--- src/rtl/axis_frame_arbiter.sv ---
// Frame-granular round-robin arbiter: multiplexes NUM_SRC AXI-Stream video sources
// onto one sink, switching sources only on start-of-frame after LINES_PER_FRAME lines.
module axis_frame_arbiter #(
    parameter int unsigned DATA_WIDTH      = 32,
    parameter int unsigned NUM_SRC         = 2,
    parameter int unsigned LINES_PER_FRAME = 480
) (
    input  logic                            clk,
    input  logic                            rst,
    input  logic                            arb_en,
    input  logic [NUM_SRC*DATA_WIDTH-1:0]   s_axis_tdata,
    input  logic [NUM_SRC-1:0]              s_axis_tvalid,
    output logic [NUM_SRC-1:0]              s_axis_tready,
    input  logic [NUM_SRC-1:0]              s_axis_tlast,
    input  logic [NUM_SRC-1:0]              s_axis_tuser,
    output logic [DATA_WIDTH-1:0]           m_axis_tdata,
    output logic                            m_axis_tvalid,
    input  logic                            m_axis_tready,
    output logic                            m_axis_tlast,
    output logic                            m_axis_tuser,
    output logic [$clog2(NUM_SRC)-1:0]      grant_idx,
    output logic                            busy,
    output logic                            frame_done,
    output logic                            sof_err,
    output logic                            drop
);

    localparam int unsigned SRC_W = $clog2(NUM_SRC);
    localparam int unsigned LCW   = $clog2(LINES_PER_FRAME + 1);
    localparam logic [LCW-1:0] LAST_LINE = LCW'(LINES_PER_FRAME - 1);

    localparam logic [0:0] IDLE   = 1'b0;
    localparam logic [0:0] STREAM = 1'b1;

    logic [0:0]            state, state_nxt;
    logic [SRC_W-1:0]      rr_ptr, rr_ptr_nxt;
    logic [SRC_W-1:0]      grant_nxt;
    logic [LCW-1:0]        line_cnt, line_cnt_nxt, line_base;
    logic                  first_beat, first_beat_nxt;
    logic                  frame_done_nxt, sof_err_nxt, drop_nxt;
    logic [NUM_SRC-1:0]    req, flush;
    logic                  found, accept;
    logic [SRC_W-1:0]      winner, scan_idx;
    logic [DATA_WIDTH-1:0] src_data [NUM_SRC];

    assign req   = s_axis_tvalid & s_axis_tuser;
    assign flush = s_axis_tvalid & ~s_axis_tuser;
    assign busy  = (state == STREAM);

    for (genvar i = 0; i < NUM_SRC; i++) begin : g_unpack
        assign src_data[i] = s_axis_tdata[i*DATA_WIDTH +: DATA_WIDTH];
    end

    // State register and registered pulses
    always_ff @(posedge clk or posedge rst) begin
        if (rst) begin
            state      <= IDLE;
            rr_ptr     <= '0;
            grant_idx  <= '0;
            line_cnt   <= '0;
            first_beat <= 1'b0;
            frame_done <= 1'b0;
            sof_err    <= 1'b0;
            drop       <= 1'b0;
        end else begin
            state      <= state_nxt;
            rr_ptr     <= rr_ptr_nxt;
            grant_idx  <= grant_nxt;
            line_cnt   <= line_cnt_nxt;
            first_beat <= first_beat_nxt;
            frame_done <= frame_done_nxt;
            sof_err    <= sof_err_nxt;
            drop       <= drop_nxt;
        end
    end

    // Next-state, arbitration and stream mux
    always_comb begin
        state_nxt      = state;
        rr_ptr_nxt     = rr_ptr;
        grant_nxt      = grant_idx;
        line_cnt_nxt   = line_cnt;
        first_beat_nxt = first_beat;
        frame_done_nxt = 1'b0;
        sof_err_nxt    = 1'b0;
        drop_nxt       = 1'b0;
        s_axis_tready  = '0;
        m_axis_tdata   = '0;
        m_axis_tvalid  = 1'b0;
        m_axis_tlast   = 1'b0;
        m_axis_tuser   = 1'b0;
        found          = 1'b0;
        winner         = '0;
        scan_idx       = '0;
        accept         = 1'b0;
        line_base      = line_cnt;

        case (state)
            IDLE: begin
                // SOF beats are held for the winner; everything else is flushed
                s_axis_tready = flush;
                drop_nxt      = |flush;
                if (arb_en) begin
                    for (int unsigned k = 0; k < NUM_SRC; k++) begin
                        scan_idx = SRC_W'((32'(rr_ptr) + k) % NUM_SRC);
                        if (!found && req[scan_idx]) begin
                            found  = 1'b1;
                            winner = scan_idx;
                        end
                    end
                end
                if (found) begin
                    grant_nxt      = winner;
                    line_cnt_nxt   = '0;
                    first_beat_nxt = 1'b1;
                    state_nxt      = STREAM;
                end
            end
            default: begin
                m_axis_tdata             = src_data[grant_idx];
                m_axis_tvalid            = s_axis_tvalid[grant_idx];
                m_axis_tlast             = s_axis_tlast[grant_idx];
                m_axis_tuser             = s_axis_tuser[grant_idx];
                s_axis_tready[grant_idx] = m_axis_tready;
                accept = s_axis_tvalid[grant_idx] & m_axis_tready;
                if (accept) begin
                    first_beat_nxt = 1'b0;
                    // A stray SOF restarts the line count; its own tlast counts as line one
                    if (s_axis_tuser[grant_idx] && !first_beat) begin
                        sof_err_nxt  = 1'b1;
                        line_base    = '0;
                        line_cnt_nxt = '0;
                    end
                    if (s_axis_tlast[grant_idx]) begin
                        if (line_base == LAST_LINE) begin
                            line_cnt_nxt   = '0;
                            rr_ptr_nxt     = SRC_W'((32'(grant_idx) + 32'd1) % NUM_SRC);
                            frame_done_nxt = 1'b1;
                            state_nxt      = IDLE;
                        end else begin
                            line_cnt_nxt = line_base + LCW'(1);
                        end
                    end
                end
            end
        endcase

        if (rst) begin
            s_axis_tready = '0;
            m_axis_tdata  = '0;
            m_axis_tvalid = 1'b0;
            m_axis_tlast  = 1'b0;
            m_axis_tuser  = 1'b0;
        end
    end

endmodule
--- config.mk ---
export PLATFORM = asap7
export DESIGN_NAME = axis_frame_arbiter
export DESIGN_NICKNAME = d
export VERILOG_FILES = /design/src/rtl/axis_frame_arbiter.sv
export SDC_FILE = /design/constraint.sdc
export NUM_CORES = 1
export LEC_CHECK = 0
export CAP_MARGIN = 20
export CORE_MARGIN = 2
export CORE_UTILIZATION = 57
export CORNER = BC
export CTS_CLUSTER_SIZE = 24
export DETAILED_ROUTE_END_ITERATION = 16
export DONT_BUFFER_PORTS = 1
export GPL_ROUTABILITY_DRIVEN = 0
export GPL_TIMING_DRIVEN = 0
export HOLD_SLACK_MARGIN = 10.0
export MAX_ROUTING_LAYER = M5
export PLACE_DENSITY_LB_ADDON = 0.25
export SLEW_MARGIN = 5
export SYNTH_ARGS = -nofsm -noshare
export SYNTH_HDL_FRONTEND = slang
export SYNTH_SLANG_ARGS = --single-unit
--- constraint.sdc ---
# times in ps, capacitances in fF
create_clock -name clk -period 194 [get_ports clk]
set_input_delay 19.4 -clock clk [delete_from_list [all_inputs] [get_ports clk]]
set_output_delay 19.4 -clock clk [all_outputs]
set_load 1 [all_outputs]
==> metrics.txt, run 1 <==
input/output buffers=0; GR peak layer=M2; Synth area leaders=AND2x2 26%, DFFASRHQNx1 25%, AO21x1 18%, INVx1 3.6%, BUFx2 3.0%; Clock Path Buffers=2; Max H-tree Level=1; CP delay by family, top=simple AND/OR/NAND/NOR gates; global-route wire length before repair=1036 um; Clk Latency, worst-skew pair=33 ps; crit path cell chain=BUFx6f, AND2x4, AO21x2, AO211x2, OR4x1, OR4x1, AOI22x1; Die Y-Extent=10.54 um; Via density=6.914; worst reg2reg setup slack=-20 ps; Final HPWL DP=580.5 um; largest net degree at the start of global routing=14; nets=356; min setup slack post-route=-20.40 ps; RSZ-0062 raised after global routing=yes; area grow syn2layout=29.16%; path category of the worst min-delay check=in2async; critical path type=reg2reg; Worst Path Required=214 ps; effective utilization at floorplan=60.51%; synthesized flop and latch total=16; total power=1.040 mW; Synth cell types=26; skew final=3.254 ps; clock buffer count from CTS=3; Seq/Total Area, Yosys=24.91%; DRC=0; Mapped Avg Cell Area=0.1073 um^2; I/O pin cnt=116; # rows=23; overflow left after global routing=0; GR Util M3=12.63%; CTS clock-pin slew for the worst setup and hold paths=22 ps; number of diodes=0; full die area=111.0 um^2; Worst-Margin Slew=80.93 ps; layout cell share with drive strength beyond 1=50.53%; Placed Cells=288; status=complete, but fails checks; slowest CP cell=DFFASRHQNx1; fin util=78.15%; Crit path arrival time=235 ps; Pleak=21.14 nW; CTS root buf=BUFx2; drt pass-1 iters=2; CTS tree=done; fmax=4.664 GHz; post-synthesis cell count=227; total core area=40.24 um^2; synthesized area=24.35 um^2; Critical path buffers and inverters=1; Worst Setup End Kind=flop; Hold Vio Cnt, Final=0; DR WL/cell=2.330 um; Final min period=214.4 ps; pwr/cell area=33050 mW/mm^2; vias in the first global route=1986; all-layer global routing usage=9.592%; hold_ws=14.62 ps; Slew HR=74.71%; Critical Path Source Type=flop; maxcap violations=0; CTS Sinks=16; Post-Place Worst Slack=-36.20 ps; Async SR Flop Fraction=100.0%; Vias=2261; Die X=10.54 um; failing checks=negative setup slack; Post-DRT Antenna Nets=0; grt M4 use=4.739%; Ys Warns=1; initial DRC count=59; top-count cell post-synth=AND2x2; Post-synth top cells=73 x AND2x2, 51 x AO21x1, 20 x INVx1; routing usage on M2=14.74%; final setup vio count=23; final worst-path cycle share=110.5%; prevailing post-synth register cell=DFFASRHQNx1; Finished Layout Cells=327; Post-Route WL=762 um; CP max stage delay=52 ps; Max FO, Critical Path=6; top cell type's share of synthesized area=26.23%; cell mode on critical path=OR4x1; Final Max Slew Viols=0; Peak supply drop=7990 uV; biggest area consumer among synthesized cells=AND2x2
## worst paths after layout
| path | depth (start not counted) | endpoint | start |
|---|---|---|---|
| max | 7 | line_cnt[8]$_DFFE_PP0P_ | grant_idx$_DFFE_PP0P_ |
| min | 3 | line_cnt[6]$_DFFE_PP0P_ | rst |
| max reg2reg | 7 | line_cnt[8]$_DFFE_PP0P_ | grant_idx$_DFFE_PP0P_ |
| min reg2reg | 1 | line_cnt[8]$_DFFE_PP0P_ | line_cnt[8]$_DFFE_PP0P_ |
| max in group asynchronous | 4 | line_cnt[2]$_DFFE_PP0P_ | rst |
| min in group clk | 4 | frame_done$_DFF_PP0_ | m_axis_tready |
## metal layers
layer | up-vias | routed length (um)
M1 | 846 | -
M2 | 1113 | 246
M3 | 236 | 314
M4 | 66 | 125
M5 | 0 | 75
M6 | 0 | 0
M7 | - | 0
## final cells by class
class | instances | area, um^2
multi-input combinational | 180 | 17.12
fill | 197 | 8.792
sequential | 16 | 6.065
timing repair buffer | 33 | 3.324
buffer | 12 | 1.589
tap | 46 | 1.341
inverter | 20 | 0.9185
tie | 16 | 0.6998
clock buffer | 4 | 0.3937
## report_power, final
group | internal, mW | switching, mW | total [mW]
Sequential | 0.124 | 0.0292 | 0.153
Clock | 0.0440 | 0.0393 | 0.0833
Combinational | 0.471 | 0.332 | 0.803
## layout by cell type, fill, tap and decap left out, types with 2 or more instances in the layout
cell / instances
OR4x1: 4
AO21x1: 50
BUFx6f: 10
OAI21x1: 4
NOR2x2: 2
TIEHIx1: 16
AND4x1: 2
OA211x2: 3
AND3x1: 5
BUFx2: 24
INVx1: 19
BUFx3: 10
AO21x2: 2
OR2x2: 4
BUFx12f: 4
NOR2x1: 6
OA21x2: 5
AOI21x1: 2
AND2x4: 5
AND2x2: 69
DFFASRHQNx1: 16
NAND2x1: 6
OR3x1: 4
## logic make-up after synthesis
family                 synth area share [%]
DFF                                   24.91
other                                0.1796
buffers and inverters                 7.545
and+or+nand+nor                       39.40
AOI/OAI and AO/OA                     27.96
## metrics by stage
stage | TNS, ps | instance area, um^2
6_report | -179.4 | 31.45
5_1_grt | -401.1 | 31.45
4_1_cts | -97.24 | 29.22
3_5_place_dp | -227.1 | 26.40
3_3_place_gp | -197.5 | 26.40
2_1_floorplan | -66.45 | 25.06
## sequential cells by signal, indices dropped and copies added (netlist names)
register and count:
frame_done 1, busy 1, line_cnt 9, rr_ptr 1, grant_idx 1, first_beat 1
sof_err 1, drop 1
## worst register-to-register path, delay by kind of cell, from the launching register on
family          cells  stage delay, ps
buf+inv             1              20
compound gates      3              59
simple gates        3              72
flops               1              52
## timing repair
| action | 4_1_cts | 5_1_grt |
|---|---|---|
| setup buffers | 7 | 8 |
| endpoints found under the setup margin | 41 | 42 |
| resized for setup | 22 | 20 |
| hold buffers | 12 | 0 |
| gates cloned | 3 | 5 |
| pin swaps | 9 | 6 |
| hold endpoints to repair | 21 | 0 |
(Power assumes the default switching activity.)
==> run 2, diff against run 1 <==
- CORE_ASPECT_RATIO: not set -> 2
==> run 2 against run 1 <==
Net effect:
- the run still ends with negative setup slack unresolved
- first-iteration DRC count fell by 80%
- critical path type unchanged
- cell area fell by 6.2%
- register-to-register slack barely moved
==> metrics.txt, run 2 (synthesized netlist as in run 1, its figures left out) <==
Flop pwr share=17.9% (+3.2 points); pwr/cell area=29090 mW/mm^2 (-12%); initial DRC count=12 (-80%); WL M2=206 um (-16%); commonest non-fill, non-tap cell in the layout=AND2x2; Post-DRT Antenna Nets=0 (unchanged); input/output buffers=0 (unchanged); Worst Path Required=214 ps (about the same); Final HPWL DP=610.7 um (+5.2%); critical path type=reg2reg; Die Y-Extent=13.24 um (+26%); Peak supply drop=9334 uV (+17%); RSZ-0062 raised after global routing=yes; vias in the first global route=2064 (+3.9%); fmax=4.649 GHz (-0.32%); nets=343 (-3.7%); Placed Cells=308 (+6.9%); CTS Sinks=16 (unchanged); CTS clock-pin slew for the worst setup and hold paths=20 ps (-2 ps); min setup slack post-route=-21.08 ps (-0.6778 ps); largest net degree at the start of global routing=19 (+5); Clk Latency, worst-skew pair=32 ps (about the same); DR WL/cell=2.219 um (-4.8%); GR peak layer=M3; drt pass-1 iters=3 (+1); CTS root buf=BUFx2; Via density=6.520 (-5.7%); status=complete, but fails checks; Post-Route WL=739 um (-3.0%); worst reg2reg setup slack=-21 ps (about the same); DRC=0 (unchanged); P_int=0.4957 mW (-22%); Max FO, Critical Path=6 (unchanged); GR Util M3=14.23% (+1.6 points); most frequent cells in the layout=70 x AND2x2, 50 x AO21x1, 21 x BUFx2, 19 x INVx1; switching fraction of total power=42.24% (+3.7 points); final instance area=29.51 um^2 (-6.2%); Die X=8.621 um (-18%); Critical Path Source Type=flop; Worst Setup End Kind=flop; Finished Layout Cells=333 (+1.8%); R2R Path Start=grant_idx$_DFFE_PP0P_; failing checks=negative setup slack; CP delay by family, top=simple AND/OR/NAND/NOR gates; number of diodes=0 (unchanged); skew final=2.277 ps (-0.9779 ps); Pleak=18.19 nW (-14%); Post-Place Worst Slack=-35.36 ps (+0.8361 ps); # rows=33 (+43%); Max H-tree Level=1 (unchanged); total core area=40.42 um^2 (+0.43%); layout cell share with drive strength beyond 1=47.94% (-2.6 points); Most flops, register=line_cnt; Reg2Reg Depth=7 (unchanged); grt M4 use=4.087% (-0.65 points); I/O pin cnt=116 (unchanged); Critical path buffers and inverters=1 (unchanged); Worst-Margin Slew=106.0 ps (+25.10 ps); M3 wire length=320 um (+1.9%); area grow syn2layout=21.20%; global-route wire length before repair=1109 um (+7.0%); fin util=73.02% (-5.1 points); Placement Cell Area=26.99 um^2 (+2.2%); Clock Path Buffers=2 (unchanged); fillcell total=255 (+29%); CTS tree=done; all-layer global routing usage=9.724% (+0.13 points); final setup vio count=30 (+30%); switching power total=0.3626 mW (-9.6%); effective utilization at floorplan=60.25% (-0.26 points); M4 wire len=122 um (-2.4%); clock buffer count from CTS=3 (unchanged); maxcap violations=0 (unchanged); routing usage on M2=13.18% (-1.6 points); cell mode on critical path=OR4x1; CP max stage delay=53 ps (about the same); Clk network pwr share=6.9% (-1.1 points); Final min period=215.1 ps (+0.6778 ps); overflow left after global routing=0 (unchanged); Slew HR=66.87% (-7.8 points); Final Max Slew Viols=0 (unchanged); final worst-path cycle share=110.9% (+0.35 points); Vias=2171 (-4.0%); Hold Vio Cnt, Final=0 (unchanged); slowest CP cell=DFFASRHQNx1; number of flip-flops in the largest register=9 (unchanged); path category of the worst min-delay check=in2async; RR Endpoint=line_cnt[8]$_DFFE_PP0P_; combinational power share=75.2% (-2.1 points); Crit path arrival time=235 ps (about the same); full die area=114.2 um^2 (+2.9%); crit path cell chain=BUFx6f, AND2x4, AO21x2, AO211x2, OR4x1, OR4x1, AOI22x1
run 2: cell types whose count changed in the layout (fill, tap and decap cells not counted):
cell | before | now
AND2x2 | 69 | 70
INVx4 | 1 | 0
BUFx3 | 10 | 11
NOR2x1 | 6 | 5
NOR2x2 | 2 | 3
AND2x4 | 5 | 4
BUFx8 | 1 | 0
BUFx12f | 4 | 0
AND3x1 | 5 | 6
INVx2 | 0 | 1
BUFx6f | 10 | 3
AND3x4 | 1 | 0
BUFx2 | 24 | 21
run 2: area by class of cell:
class / count / area [um^2] / share of cell area (%)
Multi-Input combinational cell: 180 / 17.00 / 57.61
Tie cell: 16 / 0.6998 / 2.372
Clock buffer: 3 / 0.2187 / 0.7411
Tap cell: 66 / 1.925 / 6.522
Inverter: 20 / 0.8894 / 3.014
Buffer: 12 / 1.035 / 3.508
Sequential cell: 16 / 6.065 / 20.55
Timing Repair Buffer: 20 / 1.677 / 5.682
run 2: through the flow:
step / hold slack [ps] / setup TNS (ps) / total power, mW
global placement: 35.37 / -214.7 / 0.7183
detailed placement: 34.98 / -228.5 / 0.7241
finish: 10.73 / -154.0 / 0.8583
global route: 12.53 / -327.1 / 0.8953
CTS: 11.01 / -137.6 / 0.8599
floorplan: 28.57 / -66.45 / 0.6708
run 2: worst max path at each step:
stage	from	depth (start not counted)	to
after CTS	grant_idx$_DFFE_PP0P_	7	line_cnt[8]$_DFFE_PP0P_
after global routing	grant_idx$_DFFE_PP0P_	7	line_cnt[8]$_DFFE_PP0P_
after detailed placement	grant_idx$_DFFE_PP0P_	6	line_cnt[8]$_DFFE_PP0P_
after global placement	grant_idx$_DFFE_PP0P_	6	line_cnt[8]$_DFFE_PP0P_
final	grant_idx$_DFFE_PP0P_	7	line_cnt[8]$_DFFE_PP0P_
after floorplan	grant_idx$_DFFE_PP0P_	6	line_cnt[8]$_DFFE_PP0P_
run 2: repair_timing:
action | CTS | global route
cloned | 3 | 0
setup buffers | 10 | 1
endpoints found under the setup margin | 41 | 45
hold buffers | 9 | 0
pin swaps | 3 | 3
resized for setup | 12 | 3
endpoints found under the hold margin | 20 | 0
run 2: worst reg2reg max path: cells and delay by family, from the launching register on:
kind,cells,stage delay [ps]
buf+inv,1,20
simple gates,3,71
compound gates,3,60
flops,1,53
run 2: power groups by stage:
| stage | logic (mW) | clock network [mW] | registers [mW] |
|---|---|---|---|
| global route | 0.677 | 0.0632 | 0.155 |
| detailed placement | 0.569 | 0 | 0.155 |
| finish | 0.646 | 0.0590 | 0.154 |
| CTS | 0.648 | 0.0587 | 0.153 |
| floorplan | 0.520 | 0 | 0.151 |
| global placement | 0.564 | 0 | 0.154 |
run 2: metal layers:
metal | vias up | share of wire [%]
M7 | - | 0
M6 | 0 | 0
M5 | 0 | 12
M4 | 63 | 17
M3 | 203 | 43
M2 | 1086 | 28
M1 | 819 | -
==> run 3, diff against run 2 <==
- MAX_ROUTING_LAYER: M5 -> not set
- PLACE_DENSITY: not set -> 0.78
- PLACE_DENSITY_LB_ADDON: 0.25 -> not set
==> run 3 against run 2 <==
Net effect:
- the flow still finishes with violations (negative setup slack)
- power increased by 6.5%
- die area unchanged
- critical endpoint unchanged
- critical path type unchanged
- first-iteration DRC count increased to 3.1 times the previous value
- largest cell class unchanged
- clock power increased by 1%
- cell area increased by 2.0%
- register-to-register slack got worse by 2 ps
- flip-flop and latch count unchanged
- non-clock buffer count increased by 4
==> metrics.txt, run 3 (synthesized netlist as in run 1, its figures left out) <==
status=complete, but fails checks; failing checks=negative setup slack; nets=347 (+1.2%); Vias=2189 (+0.83%); Flop pwr share=16.8% (-1.1 points); Clk network pwr share=6.5% (-0.4 points); Worst Setup End Kind=flop; initial DRC count=37 (+25); Via density=6.496 (-0.37%); global-route wire length before repair=1131 um (+2.0%); final setup vio count=39 (+30%); fmax=4.599 GHz (-1.1%); Critical path buffers and inverters=1 (unchanged); effective utilization at floorplan=60.25% (unchanged); I/O pin cnt=116 (unchanged); worst setup path start=grant_idx$_DFFE_PP0P_; commonest non-fill, non-tap cell in the layout=AND2x2; input/output buffers=0 (unchanged); DR WL/cell=2.228 um (+0.42%); CP delay by family, top=simple AND/OR/NAND/NOR gates; Reg2Reg Depth=7 (unchanged); combinational power share=76.6% (+1.4 points); Worst Path Required=213 ps (about the same); Max FO, Critical Path=6 (unchanged); Slew HR=66.27% (-0.59 points); Post-Place Worst Slack=-36.79 ps (-1.424 ps); switching fraction of total power=41.22% (-1.0 points); Clk Latency, worst-skew pair=32 ps (about the same); CTS Sinks=16 (unchanged); Max H-tree Level=1 (unchanged); Worst-Margin Slew=107.9 ps (+1.890 ps); Post-Route WL=751 um (+1.6%); number of diodes=0 (unchanged); CP max stage delay=55 ps (+2 ps); total core area=40.42 um^2 (unchanged); vias in the first global route=2128 (+3.1%); slowest CP cell=DFFASRHQNx1; layout cell share with drive strength beyond 1=48.34% (+0.40 points); RSZ-0062 raised after global routing=yes; Die Y-Extent=13.24 um (unchanged); Peak supply drop=10450 uV (+12%); most frequent cells in the layout=69 x AND2x2, 51 x AO21x1, 19 x INVx1, 19 x BUFx2; Final Max Slew Viols=0 (unchanged); R2R Path Start=grant_idx$_DFFE_PP0P_; Pleak=18.91 nW (+4.0%); fillcell total=254 (-0.39%); crit path capture=line_cnt[8]$_DFFE_PP0P_; final worst-path cycle share=112.1% (+1.2 points); # rows=33 (unchanged); area grow syn2layout=23.65%; largest net degree at the start of global routing=19 (unchanged); path category of the worst min-delay check=in2async; cell mode on critical path=OR4x1; pwr/cell area=30370 mW/mm^2 (+4.4%); critical path type=reg2reg; all-layer global routing usage=7.650% (-2.1 points); drt pass-1 iters=4 (+1); number of flip-flops in the largest register=9 (unchanged); CTS tree=done; DRC=0 (unchanged); Final HPWL DP=608 um (-0.44%); Crit path arrival time=237 ps (+2 ps); Most flops, register=line_cnt; switching power total=0.3770 mW (+4.0%); WL M2=210 um (+1.9%); CTS root buf=BUFx2; crit path cell chain=BUFx6f, AND2x4, AO21x2, AO21x1, OR4x1, OR4x1, AOI22x1; clock buffer count from CTS=3 (unchanged); Die X=8.621 um (unchanged); M3 wire length=322 um (+0.63%); Clock Path Buffers=2 (unchanged); highest routed metal layer=M5; min setup slack post-route=-23.45 ps (-2.373 ps); M4 wire len=121 um (-0.82%); RR Endpoint=line_cnt[8]$_DFFE_PP0P_; full die area=114.2 um^2 (unchanged); worst reg2reg setup slack=-23 ps (-2 ps); Post-DRT Antenna Nets=0 (unchanged); P_int=0.5375 mW (+8.4%); total power=0.9145 mW (+6.5%); overflow left after global routing=0 (unchanged); skew final=2.583 ps (+0.3060 ps); Final min period=217.5 ps (+2.373 ps); Critical Path Source Type=flop; Crit path depth=7 (unchanged); Hold Vio Cnt, Final=0 (unchanged); maxcap violations=0 (unchanged); CTS clock-pin slew for the worst setup and hold paths=20 ps (about the same)
==> run 3: cell types whose count changed in the layout (fill, tap and decap cells not counted), sizes merged <==
cell / change
INV: +1
NOR2: -1
BUF: +4
==> run 3: worst min path at each step <==
stage | startpoint | end | slack (ps)
final | rst | first_beat$_DFFE_PP0P_ | 10
after global routing | s_axis_tvalid[0] | drop$_DFF_PP0_ | 11
after CTS | s_axis_tvalid[0] | drop$_DFF_PP0_ | 11
after detailed placement | s_axis_tvalid[1] | drop$_DFF_PP0_ | 35
after global placement | s_axis_tvalid[1] | drop$_DFF_PP0_ | 34
after floorplan | rst | busy$_DFF_PP0_ | 29
==> run 3: repair_timing <==
action,4_1_cts,5_1_grt
pin swaps,7,0
gates resized for setup,27,4
hold endpoints to repair,21,0
hold buffers,9,0
setup endpoints to repair,41,44
setup buffers,12,1
cloned,6,0
==> run 3: final cells by class <==
cell class | instances | area [um^2] | share of cell area (%)
multi-input combinational | 179 | 16.90 | 56.13
sequential | 16 | 6.065 | 20.15
timing repair buffer | 24 | 2.202 | 7.312
tap | 66 | 1.925 | 6.392
buffer | 12 | 1.152 | 3.826
inverter | 20 | 0.8894 | 2.954
tie | 16 | 0.6998 | 2.324
clock buffer | 3 | 0.2187 | 0.7264
timing repair inverter | 1 | 0.05832 | 0.1937
==> run 3: through the flow <==
step                std cells  util, %  setup TNS [ps]  instance area (um^2)  hold WS (ps)
floorplan                 242        -          -66.45                 25.06         28.57
global placement          308    66.77          -210.4                 26.99         34.44
detailed placement        308    66.77          -227.3                 26.99         34.70
CTS                       338    74.68          -541.8                 30.18         10.59
global route              337    74.49          -722.4                 30.11         11.05
finish                    337    74.49          -569.0                 30.11         10.48
==> run 3: power groups by stage <==
| stage | combinational, mW | sequential [mW] | clock [mW] |
|---|---|---|---|
| floorplan | 0.520 | 0.151 | 0 |
| detailed placement | 0.570 | 0.154 | 0 |
| global route | 0.731 | 0.156 | 0.0642 |
| global placement | 0.564 | 0.154 | 0 |
| CTS | 0.711 | 0.154 | 0.0603 |
| finish | 0.701 | 0.154 | 0.0597 |
==> run 3: worst reg2reg max path, stage by stage (launching register included) <==
cell and delay [ps]:
DFFASRHQNx1 55, BUFx6f 20, AND2x4 13, AO21x2 23
AO21x1 23, OR4x1 30, OR4x1 28, AOI22x1 12
==> run 3: layer usage <==
layer / GRT usage [%] / vias up
M7: 0 / -
M6: 0 / 0
M5: 5.656 / 0
M4: 3.982 / 76
M3: 14.38 / 214
M2: 13.80 / 1073
M1: - / 826
